===== src/rtl/ahb_bridge_pkg.sv =====
// ahb_bridge_pkg: shared types and encodings for the AHB-lite slave bridge
//   htrans_t       AHB transfer types
//   HSIZE_*        transfer size encodings
//   bridge_state_t bridge FSM states (ST_* constants give the raw encodings)
//   HRESP_*        response encodings
package ahb_bridge_pkg;
  typedef enum logic [1:0] {
    HTRANS_IDLE   = 2'b00,
    HTRANS_BUSY   = 2'b01,
    HTRANS_NONSEQ = 2'b10,
    HTRANS_SEQ    = 2'b11
  } htrans_t;
  localparam logic [2:0] HSIZE_BYTE  = 3'd0;
  localparam logic [2:0] HSIZE_HALF  = 3'd1;
  localparam logic [2:0] HSIZE_WORD  = 3'd2;
  localparam logic [2:0] HSIZE_DWORD = 3'd3;
  localparam logic [2:0] ST_IDLE  = 3'd0;
  localparam logic [2:0] ST_WDATA = 3'd1;
  localparam logic [2:0] ST_REQ   = 3'd2;
  localparam logic [2:0] ST_RESP  = 3'd3;
  localparam logic [2:0] ST_ERR1  = 3'd4;
  localparam logic [2:0] ST_ERR2  = 3'd5;
  typedef enum logic [2:0] {
    S_IDLE  = ST_IDLE,
    S_WDATA = ST_WDATA,
    S_REQ   = ST_REQ,
    S_RESP  = ST_RESP,
    S_ERR1  = ST_ERR1,
    S_ERR2  = ST_ERR2
  } bridge_state_t;
  localparam logic HRESP_OKAY  = 1'b0;
  localparam logic HRESP_ERROR = 1'b1;
endpackage


===== src/rtl/ahb_lite_slave_bridge_if.sv =====
// ahb_lite_slave_bridge_if: AHB-lite slave bus plus request/ack conduit
//   AHB side : hsel, haddr, htrans, hwrite, hsize, hburst, hready, hwdata -> bridge
//              hrdata, hreadyout, hresp <- bridge
//   conduit  : con_req, con_write, con_addr, con_wdata, con_wstrb, con_seq <- bridge
//              con_rdata, con_ack, con_slverr -> bridge
//   modports : slave (the bridge), master (bus master and conduit responder)
interface ahb_lite_slave_bridge_if #(
  parameter int DATA_WIDTH = 32,
  parameter int ADDR_WIDTH = 32
) ();
  logic                      hsel;
  logic [ADDR_WIDTH-1:0]     haddr;
  ahb_bridge_pkg::htrans_t   htrans;
  logic                      hwrite;
  logic [2:0]                hsize;
  logic [2:0]                hburst;
  logic                      hready;
  logic [DATA_WIDTH-1:0]     hwdata;
  logic [DATA_WIDTH-1:0]     hrdata;
  logic                      hreadyout;
  logic                      hresp;
  logic                      con_req;
  logic                      con_write;
  logic [ADDR_WIDTH-1:0]     con_addr;
  logic [DATA_WIDTH-1:0]     con_wdata;
  logic [DATA_WIDTH/8-1:0]   con_wstrb;
  logic                      con_seq;
  logic [DATA_WIDTH-1:0]     con_rdata;
  logic                      con_ack;
  logic                      con_slverr;
  modport slave (
    input  hsel, haddr, htrans, hwrite, hsize, hburst, hready, hwdata,
    input  con_rdata, con_ack, con_slverr,
    output hrdata, hreadyout, hresp,
    output con_req, con_write, con_addr, con_wdata, con_wstrb, con_seq
  );
  modport master (
    output hsel, haddr, htrans, hwrite, hsize, hburst, hready, hwdata,
    output con_rdata, con_ack, con_slverr,
    input  hrdata, hreadyout, hresp,
    input  con_req, con_write, con_addr, con_wdata, con_wstrb, con_seq
  );
endinterface


===== src/rtl/ahb_bridge_strobe_gen.sv =====
// ahb_bridge_strobe_gen: little-endian byte-lane strobes and legality check
//   hsize   transfer size (2^hsize bytes)
//   addr_lo address bits selecting the byte lane
//   wstrb   byte-lane enables, all zero for an illegal transfer
//   legal   transfer fits the bus and is size-aligned
module ahb_bridge_strobe_gen #(
  parameter int DATA_WIDTH = 32
) (
  input  logic [2:0]                      hsize,
  input  logic [$clog2(DATA_WIDTH/8)-1:0] addr_lo,
  output logic [DATA_WIDTH/8-1:0]         wstrb,
  output logic                            legal
);
  localparam int NB = DATA_WIDTH / 8;
  localparam int LB = $clog2(NB);
  logic [7:0]    nbytes;
  logic [NB-1:0] mask;
  assign nbytes = 8'd1 << hsize;
  // a full-width transfer shifts the one out of range, so 0 - 1 yields all lanes
  assign mask = (NB'(1) << nbytes) - NB'(1);
  // for a full-width size the low bits of nbytes are zero, so every addr_lo bit counts
  assign legal = hsize <= 3'(LB) && ~|(addr_lo & (nbytes[LB-1:0] - LB'(1)));
  assign wstrb = legal ? mask << addr_lo : '0;
endmodule


===== src/rtl/ahb_lite_slave_bridge.sv =====
// ahb_lite_slave_bridge: AHB-lite slave turning pipelined transfers into a request/ack conduit
//   hclk    clock, rising edge
//   hresetn synchronous active-low reset
//   bus     ahb_lite_slave_bridge_if.slave: AHB slave port and conduit master port
// Optional watchdog: define AHB_BRIDGE_TIMEOUT_EN to abort a REQ after TIMEOUT_CYCLES cycles
// without con_ack, answering with ERROR.
module ahb_lite_slave_bridge
  import ahb_bridge_pkg::*;
#(
  parameter int DATA_WIDTH     = 32,
  parameter int ADDR_WIDTH     = 32,
  parameter int TIMEOUT_CYCLES = 255
) (
  input logic                    hclk,
  input logic                    hresetn,
  ahb_lite_slave_bridge_if.slave bus
);
  localparam int NB = DATA_WIDTH / 8;
  localparam int LB = $clog2(NB);
  bridge_state_t state, nxt, acc_nxt;
  logic          legal, rdy, accept, timeout, unused_hburst;
  logic [NB-1:0] strb;
  ahb_bridge_strobe_gen #(.DATA_WIDTH(DATA_WIDTH)) u_strobe (
    .hsize   (bus.hsize),
    .addr_lo (bus.haddr[LB-1:0]),
    .wstrb   (strb),
    .legal   (legal)
  );
  assign unused_hburst = ^bus.hburst;
  assign rdy = state == S_IDLE || state == S_RESP || state == S_ERR2;
  // address phases are only sampled while this slave is not stalling the bus
  assign accept = rdy && bus.hsel && bus.hready && bus.htrans[1];
  assign acc_nxt = !legal ? S_ERR1 : bus.hwrite ? S_WDATA : S_REQ;
  assign bus.hreadyout = rdy;
  assign bus.hresp = state == S_ERR1 || state == S_ERR2 ? HRESP_ERROR : HRESP_OKAY;
`ifdef AHB_BRIDGE_TIMEOUT_EN
  logic [15:0] tcnt;
  always_ff @(posedge hclk)
    tcnt <= !hresetn || state != S_REQ ? '0 : tcnt + 16'd1;
  // fires in the last allowed REQ cycle so con_req stays up exactly TIMEOUT_CYCLES cycles
  assign timeout = tcnt == 16'(TIMEOUT_CYCLES - 1);
`else
  localparam int unused_timeout = TIMEOUT_CYCLES;
  assign timeout = 1'b0;
`endif
  always_comb begin
    nxt = S_IDLE;
    case (state)
      S_IDLE, S_RESP, S_ERR2: nxt = accept ? acc_nxt : S_IDLE;
      S_WDATA:                nxt = S_REQ;
      S_REQ:                  nxt = bus.con_ack ? (bus.con_slverr ? S_ERR1 : S_RESP) : timeout ? S_ERR1 : S_REQ;
      S_ERR1:                 nxt = S_ERR2;
      default:                nxt = S_IDLE;
    endcase
  end
  always_ff @(posedge hclk) begin
    if (!hresetn) begin
      state         <= S_IDLE;
      bus.hrdata    <= '0;
      bus.con_req   <= 1'b0;
      bus.con_write <= 1'b0;
      bus.con_addr  <= '0;
      bus.con_wdata <= '0;
      bus.con_wstrb <= '0;
      bus.con_seq   <= 1'b0;
    end else begin
      state       <= nxt;
      bus.con_req <= nxt == S_REQ;
      if (accept) begin
        bus.con_addr  <= bus.haddr;
        bus.con_write <= bus.hwrite;
        bus.con_wstrb <= strb;
        bus.con_seq   <= bus.htrans == HTRANS_SEQ;
      end
      if (state == S_WDATA)
        bus.con_wdata <= bus.hwdata;
      if (state == S_REQ && bus.con_ack && !bus.con_slverr && !bus.con_write)
        bus.hrdata <= bus.con_rdata;
    end
  end
endmodule


===== src/flat_wrapper.sv =====
// flat-port wrapper written by rule: the top's interface ports become plain ports
module ahb_lite_slave_bridge_flat import ahb_bridge_pkg::*;
#(
  parameter int DATA_WIDTH     = 32,
  parameter int ADDR_WIDTH     = 32,
  parameter int TIMEOUT_CYCLES = 255
)
  (hclk, hresetn, bus_hsel, bus_haddr, bus_htrans, bus_hwrite, bus_hsize, bus_hburst, bus_hready, bus_hwdata, bus_con_rdata, bus_con_ack, bus_con_slverr, bus_hrdata, bus_hreadyout, bus_hresp, bus_con_req, bus_con_write, bus_con_addr, bus_con_wdata, bus_con_wstrb, bus_con_seq);
  ahb_lite_slave_bridge_if #(.DATA_WIDTH(DATA_WIDTH), .ADDR_WIDTH(ADDR_WIDTH)) bus_i ();
  input logic hclk;
  input logic hresetn;
  input wire logic [$bits(bus_i.hsel)-1:0] bus_hsel;
  input wire logic [$bits(bus_i.haddr)-1:0] bus_haddr;
  input wire logic [$bits(bus_i.htrans)-1:0] bus_htrans;
  input wire logic [$bits(bus_i.hwrite)-1:0] bus_hwrite;
  input wire logic [$bits(bus_i.hsize)-1:0] bus_hsize;
  input wire logic [$bits(bus_i.hburst)-1:0] bus_hburst;
  input wire logic [$bits(bus_i.hready)-1:0] bus_hready;
  input wire logic [$bits(bus_i.hwdata)-1:0] bus_hwdata;
  input wire logic [$bits(bus_i.con_rdata)-1:0] bus_con_rdata;
  input wire logic [$bits(bus_i.con_ack)-1:0] bus_con_ack;
  input wire logic [$bits(bus_i.con_slverr)-1:0] bus_con_slverr;
  output wire logic [$bits(bus_i.hrdata)-1:0] bus_hrdata;
  output wire logic [$bits(bus_i.hreadyout)-1:0] bus_hreadyout;
  output wire logic [$bits(bus_i.hresp)-1:0] bus_hresp;
  output wire logic [$bits(bus_i.con_req)-1:0] bus_con_req;
  output wire logic [$bits(bus_i.con_write)-1:0] bus_con_write;
  output wire logic [$bits(bus_i.con_addr)-1:0] bus_con_addr;
  output wire logic [$bits(bus_i.con_wdata)-1:0] bus_con_wdata;
  output wire logic [$bits(bus_i.con_wstrb)-1:0] bus_con_wstrb;
  output wire logic [$bits(bus_i.con_seq)-1:0] bus_con_seq;
  assign bus_i.hsel = bus_hsel;
  assign bus_i.haddr = bus_haddr;
  assign bus_i.htrans = bus_htrans;
  assign bus_i.hwrite = bus_hwrite;
  assign bus_i.hsize = bus_hsize;
  assign bus_i.hburst = bus_hburst;
  assign bus_i.hready = bus_hready;
  assign bus_i.hwdata = bus_hwdata;
  assign bus_i.con_rdata = bus_con_rdata;
  assign bus_i.con_ack = bus_con_ack;
  assign bus_i.con_slverr = bus_con_slverr;
  assign bus_hrdata = bus_i.hrdata;
  assign bus_hreadyout = bus_i.hreadyout;
  assign bus_hresp = bus_i.hresp;
  assign bus_con_req = bus_i.con_req;
  assign bus_con_write = bus_i.con_write;
  assign bus_con_addr = bus_i.con_addr;
  assign bus_con_wdata = bus_i.con_wdata;
  assign bus_con_wstrb = bus_i.con_wstrb;
  assign bus_con_seq = bus_i.con_seq;
  ahb_lite_slave_bridge #(.DATA_WIDTH(DATA_WIDTH), .ADDR_WIDTH(ADDR_WIDTH), .TIMEOUT_CYCLES(TIMEOUT_CYCLES)) u_core (.hclk(hclk), .hresetn(hresetn), .bus(bus_i));
endmodule

===== config.mk =====
export PLATFORM = asap7
export DESIGN_NAME = ahb_lite_slave_bridge_flat
export DESIGN_NICKNAME = d
export VERILOG_FILES = /design/src/rtl/ahb_bridge_pkg.sv /design/src/rtl/ahb_lite_slave_bridge_if.sv /design/src/rtl/ahb_bridge_strobe_gen.sv /design/src/rtl/ahb_lite_slave_bridge.sv /design/src/flat_wrapper.sv
export SDC_FILE = /design/constraint.sdc
export NUM_CORES = 1
export LEC_CHECK = 0
export ABC_AREA = 1
export BUFFER_PORTS_ARGS = -buffer_cell BUFx3_ASAP7_75t_R
export CORE_MARGIN = 3
export CORE_UTILIZATION = 53
export CORNER = WC
export CTS_BUF_LIST = BUFx4_ASAP7_75t_R BUFx8_ASAP7_75t_R BUFx16f_ASAP7_75t_R
export DETAILED_ROUTE_END_ITERATION = 8
export GPL_ROUTABILITY_DRIVEN = 0
export PLACE_DENSITY_LB_ADDON = 0.12
export SYNTH_ARGS = -nofsm -noshare
export SYNTH_HDL_FRONTEND = slang
export SYNTH_SLANG_ARGS = --single-unit

===== constraint.sdc =====
# times in ps, capacitances in fF
create_clock -name hclk -period 975 [get_ports hclk]
set_input_delay 97.5 -clock hclk [delete_from_list [all_inputs] [get_ports hclk]]
set_output_delay 97.5 -clock hclk [all_outputs]
set_load 3 [all_outputs]

# ---- After elaboration in Yosys (flattened, before gate mapping)
# Index checks and enable logic that the tools add are counted.
dict set report word_totals {
  register_bits 106
  inputBits 111
  out_inout_bits 105
  elab_cells 46
}
dict set report classes {
  n_addsub 2
  magnitude_cmp 1
  eq_ne 7
  shifts 3
  mux 8
  n_bitwise 1
  reduce_logical 16
}
# cell count
set op_table {}
lappend op_table {{3-bit two-way mux} 4}
lappend op_table {{3-bit one-hot mux with 4 select lines} 1}
lappend op_table {{3-bit by 2-bit == test with 1-bit output (second input constant)} 3}
lappend op_table {{1-bit by 3-bit << shifter with 8-bit output (first input constant)} 1}
lappend op_table {{1-bit by 8-bit << shifter with 4-bit output (first input constant)} 1}
lappend op_table {{1-bit logical AND} 7}
lappend op_table {{3-bit == test (second input constant)} 2}
lappend op_table {{4-bit two-way mux} 1}
lappend op_table {{4-bit by 2-bit << shifter with 4-bit output} 1}
lappend op_table {{4-bit by 2-bit subtractor with 4-bit output (second input constant)} 1}
lappend op_table {{3-bit by 1-bit == test with 1-bit output (second input constant)} 1}
lappend op_table {{3-bit by 2-bit <= comparator with 1-bit output (second input constant)} 1}
lappend op_table {{1-bit zero test} 3}
lappend op_table {{3-bit zero test} 1}
lappend op_table {{1-bit logical OR} 3}
lappend op_table {{3-bit OR reduction} 1}
lappend op_table {{2-bit bitwise AND} 1}
lappend op_table {{2-bit == test (second input constant)} 1}
lappend op_table {{2-bit two-way mux} 1}
lappend op_table {{2-bit OR reduction} 1}
lappend op_table {{2-bit by 1-bit subtractor with 2-bit output (second input constant)} 1}
lappend op_table {{1-bit two-way mux} 1}

# ---- Depth between registers and ports, before layout
# Gate-level depths: netlist of the first run.
dict set report depth {
  ltp_word 10
  ltp_mapped 8
  depth_no_buf 7
}

# ---- Modules after synthesis
# From an unflattened synthesis of the first run, not the netlist that was laid out.
dict set report hier_totals {
  cells_unflattened 610
  area_unflattened_um2 74.139
}
# mod instances cells_per_inst area_each_um2 seq_area_each_um2
set by_module_without_submodules {}
lappend by_module_without_submodules {ahb_lite_slave_bridge 1 592 72.433 30.910}
lappend by_module_without_submodules {ahb_bridge_strobe_gen 1 18 1.706 0.000}

# ---- Worst setup path before layout of the first run
# Ideal clock, no wire load.
dict set report synth_path {
  path_type {reg-to-output}
  startpoint {register u_core.state[1]}
  endpoint {output port bus_hreadyout}
  arrival_time_ps 292.5
  required_time_ps 877.5
  slack_ps 585.0
  path_stages_with_launch 6
  n_path_buf 1
  cell_sequence {DFFHQNx1 -> INVx2 -> NOR2x1 -> NAND2x1 -> BUFx2 -> AND2x2}
}
dict set report synth_between {
  elab_chain_cells 3
  elab_cells_between_ends 5
  cone_classes {2 x eq/ne; 3 x reduce/logical}
}
# item line
set synth_lines {}
lappend synth_lines {{from (decl)} ahb_lite_slave_bridge.sv:20} ;# bridge_state_t state, nxt, acc_nxt;
lappend synth_lines {{from (signal assigned)} ahb_lite_slave_bridge.sv:67} ;# state <= nxt;
lappend synth_lines {{3-bit by 2-bit == test with 1-bit output or 3-bit zero test (tied branches)} ahb_lite_slave_bridge.sv:30} ;# assign rdy = state == S_IDLE || state == S_RESP || state == S_ERR2;
lappend synth_lines {{1-bit logical OR} ahb_lite_slave_bridge.sv:30}
lappend synth_lines {{1-bit logical OR (*)} ahb_lite_slave_bridge.sv:30}
lappend synth_lines {{to (decl)} flat_wrapper.sv:24} ;# output wire logic [$bits(bus_i.hreadyout)-1:0] bus_hreadyout;
# Mark *: on every way between the ends. The rest lies on a longest branch, timed or not.

# ---- Worst setup path in the final report of the first run
# Same ends and word-level chain as after synthesis.

==> results of run 1 <==
==> critical path: cells and delay by family, from the launching register on <==
kind	cells	cell delay, ps
buffers and inverters	3	164
and+or+nand+nor	3	103
DFF	1	113
==> layer usage <==
layer	global-route usage [%]	routed length [um]	vias to the layer above
M3	12.0	697	306
M4	7.00	314	145
M7	0	0	-
M1	-	-	1968
M6	0	0	0
M2	11.2	507	2422
M5	6.17	243	0
==> sequential cells by signal, summed over array words and instances (netlist names) <==
register and flops:
u_core.bus.con_addr 32, u_core.bus.con_req 1, u_core.bus.con_seq 1, u_core.bus.con_wdata 32
u_core.bus.con_write 1, u_core.bus.con_wstrb 4, u_core.bus.hrdata 32, u_core.state 3
==> how the worst max path moves through the flow <==
stage / endpoint / start / cells past startpoint
finish: bus_hreadyout / u_core.state[1]$_SDFF_PN0_ / 6
floorplan: bus_hreadyout / u_core.state[1]$_SDFF_PN0_ / 5
detailed placement: u_core.bus.con_wdata[20]$_SDFFE_PN0P_ / u_core.state[1]$_SDFF_PN0_ / 7
global route: bus_hreadyout / u_core.state[1]$_SDFF_PN0_ / 6
global placement: u_core.bus.con_wdata[4]$_SDFFE_PN0P_ / u_core.state[1]$_SDFF_PN0_ / 7
CTS: bus_hreadyout / u_core.state[1]$_SDFF_PN0_ / 6
==> layout make-up <==
class                   count  area (um^2)  area share (%)
clock buffers              12         1.44            1.68
clock inverters             4        0.292           0.340
inverters                 114         5.00            5.82
multi-input cells         247         26.9            31.3
flip-flops and latches    106         30.9            36.0
well taps                  80         2.33            2.72
repair buffers            217         19.0            22.2
==> metrics by stage <==
stage / instances / hold slack, ps / setup WS, ps / util [%]
floorplan: 499 / 75.5 / 585 / -
global placement: 764 / 77.4 / 428 / 70.0
detailed placement: 764 / 78.2 / 419 / 70.0
CTS: 780 / 20.6 / 395 / 71.5
global route: 780 / 16.4 / 375 / 71.5
finish: 780 / 24.4 / 401 / 71.5
==> cell usage in the layout, fill, tap and decap left out <==
master	instances
OR2x2	1
MAJx2	1
INVx2	3
NOR3x1	1
OR3x1	3
OAI21x1	67
BUFx5	3
OA21x2	64
NAND2x1	11
BUFx8	3
AO21x1	7
AOI21x1	71
AND3x4	1
AND3x1	5
NAND2x2	1
AND2x2	5
INVx3	1
BUFx3	212
INVx1	113
NOR2x1	8
INVx5	1
BUFx2	2
BUFx4	9
OR4x1	1
DFFHQNx1	106
==> where the power goes <==
part / leakage [nW] / internal, mW / total (mW) / switching, mW
Clock: 29.0 / 0.0225 / 0.0546 / 0.0321
Sequential: 273 / 0.107 / 0.110 / 0.00246
Combinational: 965 / 0.0205 / 0.0412 / 0.0198
Total: 1270 / 0.150 / 0.206 / 0.0543
==> cell families after synthesis <==
group	share of synthesized area, %
fa+ha+maj	0.199
compound gates	35.3
buf+inv	12.3
simple gates	5.31
flops	46.9
==> results.toml, run 1 <==
[global_routing]
grt.overflow.total = 0
grt_pass1_wl_um = 2650
grt_pass1_vias = 4783
grt_use_total_pct = 7.22
grt_max_degree = 77

[logic_synthesis]
netlist.area_leader.share_pct = 46.9
synthTopCellsByCount = "113 x INVx1, 106 x DFFHQNx1, 71 x AOI21x1, 67 x OAI21x1, 64 x OA21x2"
yosys.cell_count.top_type = "INVx1"
postSynthAreaPerCell_um2 = 0.132
synth_cells = 499
yosys.area.top_type = "DFFHQNx1"
synth_flop_cell = "DFFHQNx1"
yosys-top-cells-area = "DFFHQNx1 47%, AOI21x1 13%, OAI21x1 12%"
syn_area_um2 = 65.9
synth_seq_area_share_pct = 46.9
synth_warnings = 1
yosys_register_bits = 106
synth_cell_types = 24
ys_async_sr_fraction_pct = 0
synth_nets = 610

[worst_setup_path]
crit_required_ps = 878
regToRegEndpoint = "u_core.bus.con_wdata[20]$_SDFFE_PN0P_"
cp.arrival_ps = 477
cp_max_fo = 34
worstSetupStartpointType = "register"
critPathKind = "reg2out"
cp_slowest_stage_delay_ps = 113
crit_chain = "INVx2 > NOR2x1 > NAND2x1 > BUFx2 > AND2x2 > BUFx3"
cp_slowest_cell = "DFFHQNx1"
timing.rr.start = "u_core.state[1]$_SDFF_PN0_"
reg2reg_depth = 7
endpoint_kind = "output port"
r2r_slack_ps = 405

[clocking]
clk_latency_ps = 96
root_buffer = "BUFx4"
cts.clk_slew.worst_paths_ps = 46
clk_path_buf_depth = 2
cts_setup_buffers = 0
cts_tree = "built"
cts_buffers = 9
ctsHoldBuffers = 0
h-tree-depth = 3
post_cts_resized = 0
cts_sinks = 106

[route]
wl_per_cell_um = 2.26
post-route-drc-count = 0
drtAntennaViolNets = 0
drtIter0Drc = 131
routed_wl_um = 1760
dr.pass1.iters = 4
vias_per_cell = 6.21
vias = 4841

[floorplanning]
die_area_um2 = 294
die_w_um = 17.2
num_rows = 40
start_util_pct = 54.9
pin_count = 216
die_h_um = 17.2
design.core.area_um2 = 120

[finish]
layout-area-overhead-vs-synth_pct = 30.3
fin_area_um2 = 85.9
layout-drive-gt1-share_pct = 43.9
nets = 806
fill_cells = 665
n_antenna_cell = 0

[timing]
max-slew-margin-rel_pct = 23.4
fmax_mhz = 1740
worst_slew_pin_slew_ps = 245
setup_viol = 0
slew_violations = 0
fin_crit_sh_pct = 58.9
fin_crit_ps = 574
fin_tns_setup_ps = 0
final-hold-violation-count = 0
finClkSkew_ps = 6.28
rsz0062_at_grt = "false"

[run_status]
status = "complete, no violations"

[job]
maxCapViolations = 0

[placed_design]
dp_hpwl_um = 1490
placed_cell_area_um2 = 84.2
io_buffers = 212

[min_path]
hold_path_depth = 3
hold_class = "in2reg"
min_from = "bus_con_rdata[22]"
min_to = "u_core.bus.hrdata[22]$_SDFFE_PN0P_"

[power_and_ir_drop]
powerDensity_nw_per_um2 = 2400
ir_drop_v = 0.00189
power_mw = 0.206
p_leak_nw = 1270
Power figures use the tool's default switching activity.
==> run 2: changes to the inputs <==
CORE_UTILIZATION = 50   (was 53)
clock period = 600 ps   (was 975 ps; I/O delays follow)
==> results.toml, run 2 (synthesis results as in run 1) <==
[min_path]
hold_path_depth = 4
hold_class = "in2reg"

[worst_setup_path]
path_depth = 6
cp.arrival_ps = 481
critPathTopFamily = "buffers and inverters"
critPathBufInv = 3
cp_slowest_stage_delay_ps = 113
endpoint_kind = "output port"
worstSetupStartpointType = "register"
crit_required_ps = 540
critPathKind = "reg2out"
timing.rr.start = "u_core.state[1]$_SDFF_PN0_"
cp_max_fo = 33
reg2reg_depth = 7
cp-startpoint = "u_core.state[1]$_SDFF_PN0_"
regToRegEndpoint = "u_core.bus.hrdata[28]$_SDFFE_PN0P_"
endpoint = "bus_hreadyout"
r2r_slack_ps = 117
cp_slowest_cell = "DFFHQNx1"
crit_chain = "INVx2 > NOR2x1 > NAND2x1 > BUFx2 > AND2x2 > BUFx3"

[route]
drtIter0Drc = 83
routed_wl_um = 1850
drt-m2-wl_um = 541
vias_per_cell = 5.98
vias = 5087
drtAntennaViolNets = 0
dr_wl_m3_um = 711
dr.pass1.iters = 4
wl_per_cell_um = 2.17
post-route-drc-count = 0
m4_wirelength_um = 330

[timing]
fmax_mhz = 1850
max-slew-margin-rel_pct = 44.2
final-hold-violation-count = 0
timing.final.ws_setup_ps = 59.5
slew_violations = 0
setup_viol = 0
fin_crit_sh_pct = 90.1
fin_crit_ps = 541
fin_tns_setup_ps = 0
worst_slew_pin_slew_ps = 179
finClkSkew_ps = 5.26
whs_ps = 5.83
rsz0062_at_grt = "false"

[floorplanning]
pin_count = 216
design.core.area_um2 = 127
die_area_um2 = 306
die_h_um = 17.5
num_rows = 41
die_w_um = 17.5
start_util_pct = 52.0

[clocking]
root_buffer = "BUFx4"
cts_tree = "built"
h-tree-depth = 3
cts_setup_buffers = 0
cts_sinks = 106
clk_latency_ps = 94
clk_path_buf_depth = 2
post_cts_resized = 0
cts_buffers = 9
cts.clk_slew.worst_paths_ps = 42
ctsHoldBuffers = 64

[global_routing]
grt.overflow.total = 0
grt_pass1_wl_um = 2750
grt_max_degree = 52
grt_use_total_pct = 7.27
grt_pass1_vias = 5149

[power_and_ir_drop]
p_leak_nw = 1350
clock_power_share_pct = 29.5
ir_drop_v = 0.00176
p_comb_share_pct = 20.2
intPower_mw = 0.264
seqPwrFrac_pct = 50.3
power_mw = 0.355
switching_share_pct = 25.3
switching_power_mw = 0.0900
powerDensity_nw_per_um2 = 3880

[finish]
layout-area-overhead-vs-synth_pct = 38.9
final_cells = 850
layout-drive-gt1-share_pct = 48.8
final_common_cell = "BUFx3"
fin_area_um2 = 91.5
reg_top3 = "u_core.bus.con_addr: 32 flops, u_core.bus.con_wdata: 32 flops, u_core.bus.hrdata: 32 flops"
finish.utilization_pct = 72.2
fill_cells = 622
layout_common_cells = "214 x BUFx3, 113 x INVx1, 106 x DFFHQNx1, 71 x AOI21x1, 67 x OAI21x1"
n_antenna_cell = 0
nets = 874

[placed_design]
placed_cell_area_um2 = 84.7
placed_cells = 770
pre_cts_ws_ps = 122
dp_hpwl_um = 1500
io_buffers = 212

[run_status]
status = "complete, no violations"

[job]
maxCapViolations = 0
## run 2: worst min path at each step
stage / from / endpoint / slack [ps]
2_1_floorplan: bus_con_rdata[10] / u_core.bus.hrdata[10]$_SDFFE_PN0P_ / 70
3_3_place_gp: u_core.bus.con_addr[27]$_SDFFE_PN0P_ / u_core.bus.con_addr[27]$_SDFFE_PN0P_ / 77
3_5_place_dp: u_core.bus.hrdata[22]$_SDFFE_PN0P_ / u_core.bus.hrdata[22]$_SDFFE_PN0P_ / 78
4_1_cts: bus_hsize[2] / u_core.bus.con_wstrb[0]$_SDFFE_PN0P_ / 2
5_1_grt: bus_haddr[1] / u_core.bus.con_wstrb[0]$_SDFFE_PN0P_ / 0.8
6_report: bus_hsize[2] / u_core.bus.con_wstrb[0]$_SDFFE_PN0P_ / 6
## run 2: power by group through the flow
stage          Combinational (mW)  Sequential, mW  Clock, mW
2_1_floorplan              0.0396           0.185          0
3_3_place_gp               0.0659           0.186          0
3_5_place_dp               0.0667           0.186          0
4_1_cts                    0.0727           0.179      0.106
5_1_grt                    0.0758           0.179      0.110
6_report                   0.0719           0.179      0.105
## run 2: worst register-to-register path, delay by kind of cell, from the launching register on
kind	cells	stage delay, ps
AO/OA/AOI/OAI	2	57
buffers and inverters	2	124
flip-flops	1	113
AND/OR/NAND/NOR	3	168
## run 2: layout make-up
cell class / count / area [um^2] / share of cell area, %
Tap cell: 82 / 2.39 / 2.61
Sequential cell: 106 / 30.9 / 33.8
Multi-Input combinational cell: 247 / 26.9 / 29.4
Timing Repair Buffer: 285 / 24.1 / 26.4
Clock buffer: 14 / 2.08 / 2.28
Inverter: 114 / 5.00 / 5.46
Clock inverter: 2 / 0.117 / 0.127
## run 2: routing by layer
layer,global-route usage (%),vias to the layer above
M7,0,-
M6,0,0
M5,6.29,2
M4,6.40,161
M3,12.0,306
M2,12.0,2514
M1,-,2104
